<file path="config.mk">
export PLATFORM = ihp-sg13g2
export DESIGN_NAME = arp_responder_mc
export DESIGN_NICKNAME = d
export VERILOG_FILES = /design/src/rtl/arp_responder_mc.sv
export SDC_FILE = /design/constraint.sdc
export NUM_CORES = 1
export LEC_CHECK = 0
export BUFFER_PORTS_ARGS = -buffer_cell sg13g2_buf_2
export CAP_MARGIN = 20
export CORE_MARGIN = 20
export CORE_UTILIZATION = 40
export DETAILED_ROUTE_END_ITERATION = 7
export SYNTH_ARGS = -nofsm -noshare
export SYNTH_HDL_FRONTEND = slang
export SYNTH_SLANG_ARGS = --single-unit
</file>
<file path="constraint.sdc">
create_clock -name rx_clock -period 5.4 [get_ports rx_clock]
set_clock_uncertainty 0.2 [all_clocks]
set_input_delay 0.27 -clock rx_clock [delete_from_list [all_inputs] [get_ports rx_clock]]
set_output_delay 0.27 -clock rx_clock [all_outputs]
set_load 0.02 [all_outputs]
</file>
<file path="src/rtl/arp_responder_mc.sv">
// Multi-address ARP responder with a small learned IP->MAC cache and a one-cycle lookup port.
// Define ARP_GRATUITOUS_EN to enable gratuitous ARP announcements driven by the announce input.
module arp_responder_mc #(
   parameter int NUM_IP      = 2,
   parameter int CACHE_DEPTH = 4,
   parameter int STRICT_HDR  = 1
) (
   input  logic                 rx_clock,
   input  logic                 reset,
   input  logic                 rx_enable,
   input  logic [7:0]           rx_data,
   input  logic [47:0]          local_mac,
   input  logic [32*NUM_IP-1:0] local_ip,
   input  logic                 announce,
   input  logic                 tx_enable,
   output logic                 tx_request,
   output logic                 tx_active,
   output logic [7:0]           tx_data,
   output logic [47:0]          destination_mac,
   input  logic                 lookup_req,
   input  logic [31:0]          lookup_ip,
   output logic                 lookup_done,
   output logic                 lookup_hit,
   output logic [47:0]          lookup_mac
);

   localparam int KW = (NUM_IP > 1) ? $clog2(NUM_IP) : 1;
   localparam int PW = $clog2(CACHE_DEPTH);

   typedef enum logic [2:0] {IDLE, RX, ERR, TXREQ, TX} state_t;

   state_t        state;
   logic [4:0]    rx_idx;
   logic [4:0]    tx_idx;
   logic [15:0]   oper;
   logic [47:0]   sha;
   logic [31:0]   spa;
   logic [23:0]   tpa_hi;
   logic          sending;
   logic [KW-1:0] tx_k;
   logic [47:0]   tx_tha;
   logic [31:0]   tx_tpa;
   logic [7:0]    tx_oper;
`ifdef ARP_GRATUITOUS_EN
   logic          announce_pending;
`else
   logic          unused_announce;
   assign unused_announce = announce;
`endif

   logic          cache_valid [CACHE_DEPTH];
   logic [31:0]   cache_ip    [CACHE_DEPTH];
   logic [47:0]   cache_mac   [CACHE_DEPTH];
   logic [PW-1:0] ptr;

   logic [4:0]    cur_idx;
   logic [7:0]    hdr_byte;
   logic          hdr_bad;
   logic [31:0]   tpa_full;
   logic          ip_found;
   logic [KW-1:0] ip_k;
   logic          learn;
   logic          wr_hit;
   logic [PW-1:0] wr_idx;
   logic          lk_hit;
   logic [47:0]   lk_mac;
   logic [239:0]  tx_frame;
   logic [4:0]    tx_sel;

   // Fixed header bytes; byte 0 is examined while still in IDLE
   always_comb begin
      cur_idx  = (state == IDLE) ? 5'd0 : rx_idx;
      hdr_byte = 8'h00;
      case (cur_idx)
         5'd0: hdr_byte = 8'h08;
         5'd1: hdr_byte = 8'h06;
         5'd2: hdr_byte = 8'h00;
         5'd3: hdr_byte = 8'h01;
         5'd4: hdr_byte = 8'h08;
         5'd5: hdr_byte = 8'h00;
         5'd6: hdr_byte = 8'h06;
         5'd7: hdr_byte = 8'h04;
         default: hdr_byte = 8'h00;
      endcase
      hdr_bad = ((cur_idx < 5'd2) || (STRICT_HDR != 0 && cur_idx < 5'd8)) && (rx_data != hdr_byte);
   end

   // Target address match, descending loop so the lowest index wins
   always_comb begin
      tpa_full = {tpa_hi, rx_data};
      ip_found = 1'b0;
      ip_k     = '0;
      for (int k = NUM_IP - 1; k >= 0; k--) begin
         if (local_ip[32*k +: 32] == tpa_full) begin
            ip_found = 1'b1;
            ip_k     = KW'(k);
         end
      end
   end

   assign learn = (state == RX) && rx_enable && (rx_idx == 5'd29) && !hdr_bad &&
                  ((oper == 16'd1) || (oper == 16'd2)) && ip_found;

   always_comb begin
      wr_hit = 1'b0;
      wr_idx = '0;
      lk_hit = 1'b0;
      lk_mac = '0;
      for (int i = 0; i < CACHE_DEPTH; i++) begin
         if (cache_valid[i] && cache_ip[i] == spa) begin
            wr_hit = 1'b1;
            wr_idx = PW'(i);
         end
         if (cache_valid[i] && cache_ip[i] == lookup_ip) begin
            lk_hit = 1'b1;
            lk_mac = cache_mac[i];
         end
      end
   end

   // Main receive/transmit state machine
   always_ff @(posedge rx_clock) begin
      if (reset) begin
         state           <= IDLE;
         rx_idx          <= '0;
         tx_idx          <= '0;
         oper            <= '0;
         sha             <= '0;
         spa             <= '0;
         tpa_hi          <= '0;
         tx_request      <= 1'b0;
         sending         <= 1'b0;
         destination_mac <= '0;
         tx_k            <= '0;
         tx_tha          <= '0;
         tx_tpa          <= '0;
         tx_oper         <= '0;
`ifdef ARP_GRATUITOUS_EN
         announce_pending <= 1'b1;
`endif
      end else begin
`ifdef ARP_GRATUITOUS_EN
         if (announce)
            announce_pending <= 1'b1;
`endif
         case (state)
            IDLE: begin
`ifdef ARP_GRATUITOUS_EN
               if (announce_pending) begin
                  announce_pending <= announce;
                  state            <= TXREQ;
                  tx_request       <= 1'b1;
                  destination_mac  <= '1;
                  tx_k             <= '0;
                  tx_tha           <= '0;
                  tx_tpa           <= local_ip[31:0];
                  tx_oper          <= 8'd1;
               end else
`endif
               if (rx_enable) begin
                  state  <= hdr_bad ? ERR : RX;
                  rx_idx <= 5'd1;
               end
            end
            RX: begin
               if (!rx_enable) begin
                  state <= IDLE;
               end else if (hdr_bad) begin
                  state <= ERR;
               end else begin
                  if (rx_idx == 5'd8 || rx_idx == 5'd9)
                     oper <= {oper[7:0], rx_data};
                  if (rx_idx >= 5'd10 && rx_idx <= 5'd15)
                     sha <= {sha[39:0], rx_data};
                  if (rx_idx >= 5'd16 && rx_idx <= 5'd19)
                     spa <= {spa[23:0], rx_data};
                  if (rx_idx >= 5'd26 && rx_idx <= 5'd28)
                     tpa_hi <= {tpa_hi[15:0], rx_data};
                  if (rx_idx == 5'd29) begin
                     if (learn && oper == 16'd1) begin
                        state           <= TXREQ;
                        tx_request      <= 1'b1;
                        destination_mac <= sha;
                        tx_k            <= ip_k;
                        tx_tha          <= sha;
                        tx_tpa          <= spa;
                        tx_oper         <= 8'd2;
                     end else begin
                        state <= ERR;
                     end
                  end else begin
                     rx_idx <= rx_idx + 5'd1;
                  end
               end
            end
            ERR: begin
               if (!rx_enable)
                  state <= IDLE;
            end
            TXREQ: begin
               if (tx_enable) begin
                  state      <= TX;
                  tx_request <= 1'b0;
                  sending    <= 1'b1;
                  tx_idx     <= 5'd1;
               end
            end
            TX: begin
               if (tx_idx == 5'd29) begin
                  state   <= IDLE;
                  sending <= 1'b0;
                  tx_idx  <= '0;
               end else begin
                  tx_idx <= tx_idx + 5'd1;
               end
            end
            default: state <= IDLE;
         endcase
      end
   end

   // Refresh an existing entry in place; only new addresses consume the round-robin slot
   always_ff @(posedge rx_clock) begin
      if (reset) begin
         for (int i = 0; i < CACHE_DEPTH; i++) begin
            cache_valid[i] <= 1'b0;
            cache_ip[i]    <= '0;
            cache_mac[i]   <= '0;
         end
         ptr <= '0;
      end else if (learn) begin
         if (wr_hit) begin
            cache_mac[wr_idx] <= sha;
         end else begin
            cache_valid[ptr] <= 1'b1;
            cache_ip[ptr]    <= spa;
            cache_mac[ptr]   <= sha;
            ptr              <= (ptr == PW'(CACHE_DEPTH - 1)) ? '0 : ptr + 1'b1;
         end
      end
   end

   always_ff @(posedge rx_clock) begin
      if (reset) begin
         lookup_done <= 1'b0;
         lookup_hit  <= 1'b0;
         lookup_mac  <= '0;
      end else begin
         lookup_done <= lookup_req;
         lookup_hit  <= lookup_req && lk_hit;
         lookup_mac  <= (lookup_req && lk_hit) ? lk_mac : 48'd0;
      end
   end

   always_comb begin
      tx_sel   = sending ? tx_idx : 5'd0;
      tx_frame = {16'h0806, 16'h0001, 16'h0800, 8'h06, 8'h04, 8'h00, tx_oper,
                  local_mac, local_ip[32*tx_k +: 32], tx_tha, tx_tpa};
      tx_data  = tx_frame[8*(29 - int'(tx_sel)) +: 8];
   end

   assign tx_active = tx_enable | sending;

endmodule

</file>
Word level (Yosys, flattened, before mapping)
Memory sizes are Yosys's and may differ from the RTL's.
Cells that the tools add are included.
Widths: inputs -> output; s select.

storage, ports and cells
  word-level logic and storage cells = 186
  bits in writable memories = 324
  flip-flop bits (word level) = 269
  memories kept = 4
  ROM bits = 32

memories
  name             depth  width  rd ports  clocked after Yosys merged registers in  write ports  RTL line  text
  cache_mac        4      48     4         0                                        4            53        logic [47:0] cache_mac [CACHE_DEPTH];
  cache_ip         4      32     4         0                                        4            52        logic [31:0] cache_ip [CACHE_DEPTH];
  (no name shown)  8      4      1         0                                        0            74        case (cur_idx)
  cache_valid      4      1      4         0                                        4            51        logic cache_valid [CACHE_DEPTH];

cells by class
  multiplexer cells = 71
  eq/ne operators = 32
  bitwise logic cells = 4
  shift-type cells = 2
  reductions and logical operators = 44
  magnitude comparators = 8
  add/subtract/negate cells = 4

operator list
  cell                 number
  $eq 32x32->1         10
  $mux 48              6
  $shiftx 240x9->8     1
  $reduce_or 48->1     2
  $shiftx 64x7->32     1
  $mux 5               8
  $mux 1               35
  $mux 32              1
  $reduce_or 32->1     1
  $mux 3               7
  $pmux 5 s2           2
  $logic_and 1x1->1    19
  $eq 16x1->1 const B  1
  $eq 16x2->1 const B  1
  $mux 2               8
  $reduce_and 4->1     4
  $pmux 3 s5           1
  $reduce_and 5->1     3
  $ne 2x2->1 const B   7
  $add 5x1->5 const B  2
  $eq 5x4->1 const B   2
  $eq 5x5->1 const B   2
  $ge 5x5->1 const B   2
  $le 5x5->1 const B   2
  27 further kinds     37

Longest topological paths before layout
Gate-level depths: netlist (run 1).

  depth after elaboration = 16
  depth in mapped cells = 15
  depth with buffers taken out = 8

Worst setup path before layout (run 1)
No wires, ideal clock.

  path type = input to register
  from = input rx_data[6]
  to = memory cache_ip[0][11]
  library setup time = 122 ps
  arrival = 1830 ps
  slack = 3248 ps
  stages = 13
  cell sequence = buf_8 -> xnor2_1 -> nand4_1 -> nor4_2 -> a22oi_1 -> buf_4 -> or4_1 -> buf_4 -> nor3_2 -> and4_1 -> buf_8 -> buf_16 -> mux2_1

RTL lines
  what             RTL line  text
  start, declared  11        input logic [7:0] rx_data,
  end, declared    52

==> results.py, run 1 <==
metrics = {
    "hold_path": {
        "holdCritPathClass": "reg2reg",
        "hp-start": "tx_tpa[19]$_SDFFE_PP0P_",
    },
    "detailed_routing": {
        "drt_wl_total_um": 148000,
        "drt_iter0_markers": 1709,
        "dr.pass1.iters": 5,
        "drtAntennaViolNets": 0,
        "route.detailed.drc": 0,
        "vias_per_cell": 6.05,
        "wl_per_cell_um": 33.3,
        "vias": 26951,
    },
    "power": {
        "irDropWorstVdd_uv": 10100,
        "swShare_pct": 15.6,
        "power_switching_mw": 1.61,
        "combinationalPowerShare_pct": 3.5,
        "pwr-share-clk_pct": 38.7,
        "p_int_mw": 8.73,
        "p_seq_share_pct": 57.8,
        "leakagePower_nw": 5610,
        "p_per_area_nw_per_um2": 143,
    },
    "run_status": {
        "violations": "fanout limit",
        "outcome": "finished with violations",
    },
    "sta": {
        "max_freq_ghz": 0.259,
        "tightestPinTransition_ps": 1080,
        "fin_crit_ps": 3850,
        "rsz0062_at_grt": "no",
        "setup_viol": 0,
        "setup_tns_ps": 0,
        "maxSlewHeadroom_pct": 57.1,
        "hold_viol_final": 0,
        "drv_fanout": 1,
        "slew_violations": 0,
        "fin_crit_sh_pct": 71.4,
    },
    "clock_network": {
        "cts_tree": "built",
        "h-tree-depth": 4,
        "clockRootBuffer": "buf_16",
        "clkSlewWorstSetupHoldPaths_ps": 20,
        "cts_setup_buffers": 0,
        "clock-sinks": 593,
        "clock_path_buffers": 3,
        "cts_buffers": 92,
        "clk_latency_ps": 350,
    },
    "synth": {
        "synth_warnings": 1,
        "synth.distinct_cells": 38,
        "synthCells": 3559,
        "ys_seq_area_share_pct": 46.1,
        "syn_avg_cell_area_um2": 17.7,
        "netlist.area_leader.share_pct": 46.1,
        "synth_seq_cells": 593,
        "ys_top_cells_by_area": "dfrbpq_1 (46%), mux2_1 (15%), xor2_1 (3.9%)",
        "synth_top_cell_by_area": "dfrbpq_1",
        "syn_area_um2": 63000,
    },
    "floorplan": {
        "die_area_um2": 191000,
        "n_tap_cell": 0,
        "core_region_area_um2": 156000,
        "fp.dieW_um": 437,
        "ioPinCount": 266,
        "die_h_um": 437,
        "rows": 104,
        "start_util_pct": 40.4,
    },
    "worst_setup_path": {
        "worstPathArrival_ps": 3870,
        "startpoint": "rx_data[2]",
        "cp-start-kind": "input pin",
        "worstReg2RegStart": "tpa_hi[7]$_SDFFE_PP0P_",
        "setup.worst_path.class": "in2reg",
        "cp-end-kind": "register",
        "crit_path_max_fanout": 8,
        "required_ps": 5420,
    },
    "cells_and_area": {
        "n_fill_cell": 9105,
        "final_layout_size_suffix_gt1_share_pct": 8.62,
        "diodes": 0,
        "fin_nets": 4607,
        "fin_cells": 4454,
        "area_growth_pct": 14.6,
        "final_cell_mix": "dfrbpq_1 (593), tiehi (593), mux2_1 (517), buf_1 (336), nand2_1 (322)",
    },
    "placement": {
        "gp_congestion": 0.542,
        "io_buffers": 264,
        "dpl.hpwl_um": 117000,
        "dp.cells": 4343,
    },
    "grt": {
        "grt_pass1_vias": 27386,
        "gr-total-overflow": 0,
        "grt_max_degree": 17,
        "grt_usage_pct": 9.93,
        "antenna_found_initial": 0,
        "grt_pass1_wl_um": 215000,
    },
    "flow_run": {
        "max_cap_violations": 0,
    },
}
==> area by class of cell <==
type                       count  area, um2  share of cell area (%)
sequential                   593      29100                    40.2
clock buffer                  98       4450                    6.16
clock inverter                 1       5.44                 0.00754
multi-input combinational   2397      28500                    39.4
inverter                     157        856                    1.19
tie                          593       4300                    5.96
timing repair buffer         615       5060                    7.01
==> sequential cells by signal (all words and copies together) (netlist names) <==
register and flops:
oper 16, rx_idx 5, tx_k 1, cache_mac 192, tpa_hi 24, tx_idx 5
tx_request 1, sending 1, lookup_hit 1, lookup_mac 48, spa 32, ptr 2
tx_oper 1, state 3, tx_tpa 32, tx_tha 48, sha 48, cache_ip 128
cache_valid 4, lookup_done 1
==> per-layer routing <==
metal	vias to the layer above	track usage, %	wire length, um
Metal1	13586	-	-
Metal2	12559	24.6	77600
Metal3	773	15.6	63500
Metal4	33	0.329	6660
Metal5	-	0.0801	657
==> synth_stat cells, drive strengths merged <==
master / n
nor3: 158
dfrbpq: 593
nand3: 36
mux2: 517
a22oi: 28
a21oi: 202
a21o: 46
nor2: 114
inv: 157
xor2: 169
or4: 14
o21ai: 52
nand4: 58
nor4: 127
tiehi: 1
and3: 5
and2: 32
a221oi: 29
or3: 5
or2: 6
buf: 411
and4: 5
nand2b: 42
nand2: 322
nand3b: 6
xnor2: 163
nor2b: 261
==> cell families (layout without fill, tap and decap cells) <==
family                    Yosys count  after routing  synth area share [%]
other                               1            593                0.0115
xor gates and xnor gates          332            332                  7.65
AOI/OAI and AO/OA                 357            357                  5.74
and+or+nand+nor                  1191           1191                  16.9
buffers and inverters             568            871                  8.70
DFF                               593            593                  46.1
muxes                             517            517                  14.9
==> critical path, cell delays in order <==
cell and delay [ps]:
dlygate4sd3_1 350, buf_2 130, buf_1 190, xnor2_1 130, nand4_1 210, nor4_2 200, a22oi_1 390, or4_1 510
nor3_2 210, and4_1 340, buf_1 250, buf_1 260, buf_1 220, mux2_1 190
==> timing repair <==
action                                 CTS  global route
gates resized for setup                  0             0
endpoints found under the hold margin   25             0
hold buffers                            12             0
==> worst paths after layout <==
path / slack (ps) / to / depth (start not counted)
setup / recovery: 1550 / cache_ip[0][25]$_SDFFCE_PN0P_ / 14
hold / removal: 90 / tx_tpa[19]$_SDFFE_PP0P_ / 2
setup reg to reg: 1850 / cache_ip[0][25]$_SDFFCE_PN0P_ / 11
hold reg to reg: 90 / tx_tpa[19]$_SDFFE_PP0P_ / 2
==> stage by stage <==
stage | cell area (um2) | total power [mW] | hold slack (ps) | setup WS, ps | utilization (%)
finish | 72200 | 10.3 | 94.4 | 1550 | 46.3
global placement | 67500 | 6.37 | 83.7 | 1630 | 43.3
CTS | 72200 | 10.4 | 1.72 | 1610 | 46.3
global route | 72200 | 10.6 | 34.8 | 1380 | 46.3
detailed placement | 67500 | 6.37 | 86.9 | 1530 | 43.3
floorplan | 67300 | 6.29 | 70.5 | 3250 | -
==> power groups by stage <==
stage	sequential, mW	clock [mW]	combinational, mW
3_3_place_gp	6.02	0	0.342
6_report	5.98	4.00	0.364
3_5_place_dp	6.02	0	0.345
5_1_grt	5.97	4.20	0.402
4_1_cts	5.98	4.03	0.351
2_1_floorplan	6.02	0	0.276
Note: power is estimated with default switching activity, not from simulation.
==> run 2: changes to the inputs <==
==> constraint.sdc (replaced) <==
create_clock -name rx_clock -period 3.3 [get_ports rx_clock]
set_clock_uncertainty 0.2 [all_clocks]
set_input_delay 0.165 -clock rx_clock [delete_from_list [all_inputs] [get_ports rx_clock]]
set_output_delay 0.165 -clock rx_clock [all_outputs]
set_load 0.02 [all_outputs]
==> run 2 against run 1 <==
Net effect:
- the run still ends with fanout limit unresolved
- via count shrank 0.62%
- largest power group unchanged
- wire length grew 1.1%
- hold slack lost 20 ps
- power grew 63%
- global-route usage grew 0.15 points
- clock-buffer cell count is the same
- worst setup slack lost 1300 ps
- utilization grew 0.32 points
- final area grew 0.70%
==> results.py, run 2 (synthesis gave the netlist of run 1 again) <==
metrics = {
    "worst_setup_path": {
        "cp-end-kind": "register",
        "path_cells": "dlygate4sd3_1 > buf_2 > xnor2_1 > nand4_1 > nor4_2 > a22oi_1 > or4_1 > nor4_2 > and2_1 > buf_1 > mux2_1",
        "cp-start-kind": "input pin",
        "reg2reg_depth": 9,
        "path_common_cell": "nor4_2",
        "crit_path_max_fanout": 8,
        "cp_top_family": "simple AND/OR/NAND/NOR gates",
        "path_buf_inv": 3,
        "slowest_stage": "or4_1",
        "r2r-end": "cache_ip[2][7]$_SDFFCE_PN0P_",
        "ff2ff_setup_slack_ps": 360,
        "required_ps": 3300,
        "worstReg2RegStart": "tpa_hi[2]$_SDFFE_PP0P_",
        "cpPeakStageDelay_ps": 470,
        "worstPathArrival_ps": 3000,
        "setup.worst_path.class": "in2reg",
    },
    "detailed_routing": {
        "dr.pass1.iters": 5,
        "drt_wl_total_um": 150000,
        "wl_per_cell_um": 33.4,
        "vias_per_cell": 5.97,
        "drtAntennaViolNets": 0,
        "vias": 26783,
        "drt_iter0_markers": 1641,
        "route.detailed.drc": 0,
    },
    "floorplan": {
        "ioPinCount": 266,
        "die_area_um2": 191000,
        "core_region_area_um2": 156000,
        "die_h_um": 437,
        "n_tap_cell": 0,
        "rows": 104,
        "fp.dieW_um": 437,
        "start_util_pct": 40.4,
    },
    "sta": {
        "rsz0062_at_grt": "no",
        "tightestPinTransition_ps": 715,
        "slew_violations": 0,
        "setup_tns_ps": 0,
        "drv_fanout": 1,
        "setup_viol": 0,
        "fin_ws_ps": 294,
        "fin_crit_ps": 3010,
        "maxSlewHeadroom_pct": 71.5,
        "max_freq_ghz": 0.333,
        "hold_viol_final": 0,
        "fin_crit_sh_pct": 91.1,
    },
    "flow_run": {
        "max_cap_violations": 0,
    },
    "placement": {
        "dp_worst_setup_slack_ps": 357,
        "dpl.hpwl_um": 120000,
        "io_buffers": 264,
        "gp_congestion": 0.541,
    },
    "clock_network": {
        "clock-sinks": 593,
        "clk_latency_ps": 360,
        "h-tree-depth": 4,
        "cts_setup_buffers": 0,
        "cts_tree": "built",
        "clockRootBuffer": "buf_16",
        "clkSlewWorstSetupHoldPaths_ps": 20,
        "cts_buffers": 92,
        "clock_path_buffers": 3,
    },
    "cells_and_area": {
        "postLayoutCoreUtil_pct": 46.6,
        "final_cell_mix": "dfrbpq_1 (593), tiehi (593), mux2_1 (517), buf_1 (327), nand2_1 (322)",
        "area_growth_pct": 15.4,
        "final_layout_size_suffix_gt1_share_pct": 9.49,
        "largest_reg_flops": 192,
        "diodes": 0,
        "top_regs": "cache_mac (192), cache_ip (128)",
        "fin_nets": 4643,
        "top_register": "cache_mac",
    },
    "grt": {
        "grt_pass1_wl_um": 219000,
        "antenna_found_initial": 0,
        "grt_max_degree": 17,
        "grt_pass1_vias": 27677,
        "grt_usage_pct": 10.1,
        "gr-total-overflow": 0,
    },
    "hold_path": {
        "hp-start": "sha[14]$_SDFFE_PP0P_",
        "holdCritPathClass": "reg2reg",
        "min_to": "tx_tha[14]$_SDFFE_PP0P_",
        "hold-path-cell-count": 2,
    },
    "run_status": {
        "outcome": "finished with violations",
        "violations": "fanout limit",
    },
    "power": {
        "irDropWorstVdd_uv": 3690,
        "leakagePower_nw": 5580,
        "p_per_area_nw_per_um2": 233,
    },
}
[run 2: cell count changes in the layout (fill, tap and decap cells not counted), sizes merged]
cell,before,now
dlygate4sd3,12,15
buf,701,734
[run 2: how the worst max path moves through the flow]
stage                                  startpoint                       endpoint  slack, ps  depth (start not counted)
after floorplan             state[0]$_SDFFE_PP0P_  cache_ip[0][11]$_SDFFCE_PN0P_       1190                         15
after detailed placement               rx_data[0]   cache_ip[2][7]$_SDFFCE_PN0P_        360                         10
final                                  rx_data[0]   cache_ip[2][7]$_SDFFCE_PN0P_        290                         11
after global routing      tpa_hi[18]$_SDFFE_PP0P_   cache_ip[2][7]$_SDFFCE_PN0P_         70                          9
after CTS                 tpa_hi[18]$_SDFFE_PP0P_   cache_ip[0][3]$_SDFFCE_PN0P_        310                          9
after global placement                 rx_data[3]  cache_ip[2][14]$_SDFFCE_PN0P_        410                         10
[run 2: worst min-delay path: stages, from the launching register on]
cell      delay [ps]
dfrbpq_1         170
nand2_1           30
a21oi_1           50
[run 2: what timing repair did]
action,CTS,global route
endpoints found under the hold margin,33,2
setup endpoints to repair,0,0
hold buffers,14,1
resized for setup,0,0
[run 2: final cells by class]
| class | instances | area, um2 |
|---|---|---|
| clock buffer | 98 | 4450 |
| clock inverter | 1 | 5.44 |
| fill | 9113 | 83200 |
| inverter | 157 | 856 |
| multi-input combinational | 2397 | 28500 |
| sequential | 593 | 29100 |
| tie | 593 | 4300 |
| timing repair buffer | 651 | 5560 |
[run 2: per-layer routing]
metal   up-vias  GRT usage, %  wire length (um)
Metal5        -         0.101               522
Metal4       23         0.333              6350
Metal3      739          15.8             64700
Metal2    12348          24.9             78500
Metal1    13673             -                 -
[run 2: power by group]
part	switching (mW)	internal (mW)	total (mW)
sequential	0.0185	9.76	9.78
clock	2.22	4.31	6.53
combinational	0.391	0.205	0.597
[run 2: metrics by stage]
stage,power (mW),hold WS [ps],cells,area [um2]
global placement,10.4,83.1,4374,68000
floorplan,10.3,64.6,4151,67300
CTS,17.0,11.6,4489,72700
finish,16.9,74.4,4490,72700
global route,17.3,13.6,4490,72700
detailed placement,10.4,86.2,4376,68000
==> run 3: changes to the inputs <==
--- a/config.mk
+++ b/config.mk
@@ -10,6 +10,7 @@
 export CORE_MARGIN = 20
 export CORE_UTILIZATION = 40
 export DETAILED_ROUTE_END_ITERATION = 7
+export REMOVE_ABC_BUFFERS = 1
 export SYNTH_ARGS = -nofsm -noshare
 export SYNTH_HDL_FRONTEND = slang
 export SYNTH_SLANG_ARGS = --single-unit
==> constraint.sdc (replaced) <==
create_clock -name rx_clock -period 2.9 [get_ports rx_clock]
set_clock_uncertainty 0.2 [all_clocks]
set_input_delay 0.145 -clock rx_clock [delete_from_list [all_inputs] [get_ports rx_clock]]
set_output_delay 0.145 -clock rx_clock [all_outputs]
set_load 0.02 [all_outputs]
==> run 3 against run 2 <==
Net effect:
- the flow still finishes with violations (fanout limit)
- sequential power rose by 13%
- first-iteration DRC count fell by 7.4%
- power is 14% higher
- die area unchanged
- critical endpoint is now cache_ip[0][10]$_SDFFCE_PN0P_
- largest power group unchanged
- highest routed layer unchanged
==> results.py, run 3 (synthesis gave the netlist of run 1 again) <==
metrics = {
    "clock_network": {
        "clockRootBuffer": "buf_16",
        "cts_tree": "built",
        "cts_buffers": 92,
        "clock-sinks": 593,
        "clock_path_buffers": 3,
        "h-tree-depth": 4,
        "clk_latency_ps": 350,
        "clkSlewWorstSetupHoldPaths_ps": 20,
    },
    "worst_setup_path": {
        "setup.worst_path.class": "in2reg",
        "path_common_cell": "buf_2",
        "reg2reg_depth": 10,
        "cp-start-kind": "input pin",
        "path_buf_inv": 4,
        "required_ps": 2910,
        "cp-end-kind": "register",
        "path_cells": "dlygate4sd3_1 > buf_2 > xnor2_1 > nand4_1 > nor4_2 > a22oi_1 > buf_2 > or4_1 > nor3_2 > and4_2 > buf_1 > mux2_1",
        "ff2ff_setup_slack_ps": 190,
        "cp_top_family": "simple AND/OR/NAND/NOR gates",
        "r2r-end": "cache_ip[0][10]$_SDFFCE_PN0P_",
        "slowest_stage": "dlygate4sd3_1",
        "worstReg2RegStart": "tpa_hi[11]$_SDFFE_PP0P_",
        "worstPathArrival_ps": 2780,
        "crit_path_max_fanout": 8,
        "cpPeakStageDelay_ps": 380,
    },
    "sta": {
        "setup_viol": 0,
        "maxSlewHeadroom_pct": 78.7,
        "max_freq_ghz": 0.360,
        "hold_viol_final": 0,
        "rsz0062_at_grt": "no",
        "slew_violations": 0,
        "whs_ps": 82.1,
        "tightestPinTransition_ps": 534,
        "fin_crit_sh_pct": 95.7,
        "drv_fanout": 1,
        "fin_crit_ps": 2770,
        "fin_ws_ps": 126,
    },
    "floorplan": {
        "fp.dieW_um": 437,
        "core_region_area_um2": 156000,
        "start_util_pct": 40.4,
        "rows": 104,
        "ioPinCount": 266,
        "die_h_um": 437,
        "n_tap_cell": 0,
        "die_area_um2": 191000,
    },
    "grt": {
        "top_usage_layer": "Metal2",
        "metal2_usage_pct": 24.4,
        "grtUsagemetal4_pct": 0.142,
        "gr-total-overflow": 0,
        "grt_max_degree": 17,
        "grt_usage_pct": 10.4,
        "grt_pass1_wl_um": 223000,
        "use_metal3_pct": 17.6,
        "grt_pass1_vias": 27990,
        "antenna_found_initial": 2,
    },
    "cells_and_area": {
        "diodes": 0,
        "final_layout_size_suffix_gt1_share_pct": 10.8,
        "stdcell_area_um2": 73300,
        "postLayoutCoreUtil_pct": 47.0,
        "top_register": "cache_mac",
        "fin_nets": 4693,
        "top_regs": "cache_mac (192), cache_ip (128)",
        "area_growth_pct": 16.4,
        "largest_reg_flops": 192,
        "final_cell_mix": "tiehi (593), dfrbpq_1 (591), mux2_1 (517), buf_1 (326), buf_2 (325)",
        "layout_commonest_cell": "tiehi",
    },
    "placement": {
        "io_buffers": 264,
        "gp_congestion": 0.541,
        "dp_worst_setup_slack_ps": 120,
        "place_area_um2": 68500,
        "dpl.hpwl_um": 126000,
    },
    "detailed_routing": {
        "vias": 27148,
        "drt_wl_total_um": 156000,
        "drt_iter0_markers": 1520,
        "route.detailed.drc": 0,
        "dr.pass1.iters": 5,
        "wl_per_cell_um": 34.3,
        "vias_per_cell": 5.98,
        "drtAntennaViolNets": 0,
    },
    "flow_run": {
        "max_cap_violations": 0,
    },
    "power": {
        "leakagePower_nw": 5560,
        "irDropWorstVdd_uv": 15700,
        "p_per_area_nw_per_um2": 264,
        "p_total_mw": 19.3,
    },
    "hold_path": {
        "hold-path-cell-count": 4,
        "hp-start": "rx_data[0]",
        "min_to": "tpa_hi[0]$_SDFFE_PP0P_",
        "holdCritPathClass": "in2reg",
    },
    "run_status": {
        "violations": "fanout limit",
        "outcome": "finished with violations",
    },
}
## run 3: cell count changes in the layout (fill, tap and decap cells not counted), sizes merged
cell,change
buf,+52
dlygate4sd3,-2
## run 3: what timing repair did
action	4_1_cts	5_1_grt
hold buffers	12	1
hold endpoints to repair	24	1
setup buffers	0	4
pin swaps	1	9
gates resized for setup	1	24
setup endpoints to repair	1	44
## run 3: worst reg2reg max path, stage by stage, from the launching register on
cell and delay [ps]:
dfrbpq_1 250, xnor2_1 130, nand4_1 180, nor4_2 200
a22oi_1 200, buf_2 170, or4_1 350, nor3_2 180
and4_2 320, buf_1 200, mux2_1 200
## run 3: worst max path at each step
stage	start	to	slack, ps	depth (start not counted)
final	rx_data[6]	cache_ip[0][10]$_SDFFCE_PN0P_	130	12
after floorplan	cache_ip[2][10]$_SDFFCE_PN0P_	lookup_mac[0]$_SDFF_PP0_	-1190	8
after global placement	rx_data[3]	cache_ip[1][12]$_SDFFCE_PN0P_	150	11
after CTS	tx_idx[0]$_SDFFE_PP0P_	tx_data[6]	7	10
after global routing	tpa_hi[4]$_SDFFE_PP0P_	cache_ip[0][10]$_SDFFCE_PN0P_	4	10
after detailed placement	rx_data[4]	cache_ip[1][18]$_SDFFCE_PN0P_	120	11
## run 3: final cells by class
class / count / area, um2
Inverter: 157 / 856
Fill cell: 9045 / 82500
Clock buffer: 98 / 4450
Sequential cell: 593 / 29100
Timing Repair Buffer: 701 / 6160
Tie cell: 593 / 4300
Multi-Input combinational cell: 2397 / 28500
Clock inverter: 1 / 5.44
## run 3: where the power goes
part / switching, mW / internal (mW)
logic: 0.466 / 0.235
registers: 0.0206 / 11.1
clock network: 2.59 / 4.91
## run 3: metrics by stage
stage / std cells / TNS, ps
after floorplan: 3740 / -198390
after global placement: 4424 / 0
after detailed placement: 4424 / 0
after CTS: 4535 / 0
after global routing: 4540 / 0
final: 4540 / 0
## run 3: routing by layer
metal / share of wire (%) / up-vias / wire length (um)
Metal1: - / 13782 / -
Metal2: 50 / 12641 / 77600
Metal3: 47 / 708 / 72400
Metal4: 3.5 / 17 / 5510
Metal5: 0.066 / - / 102
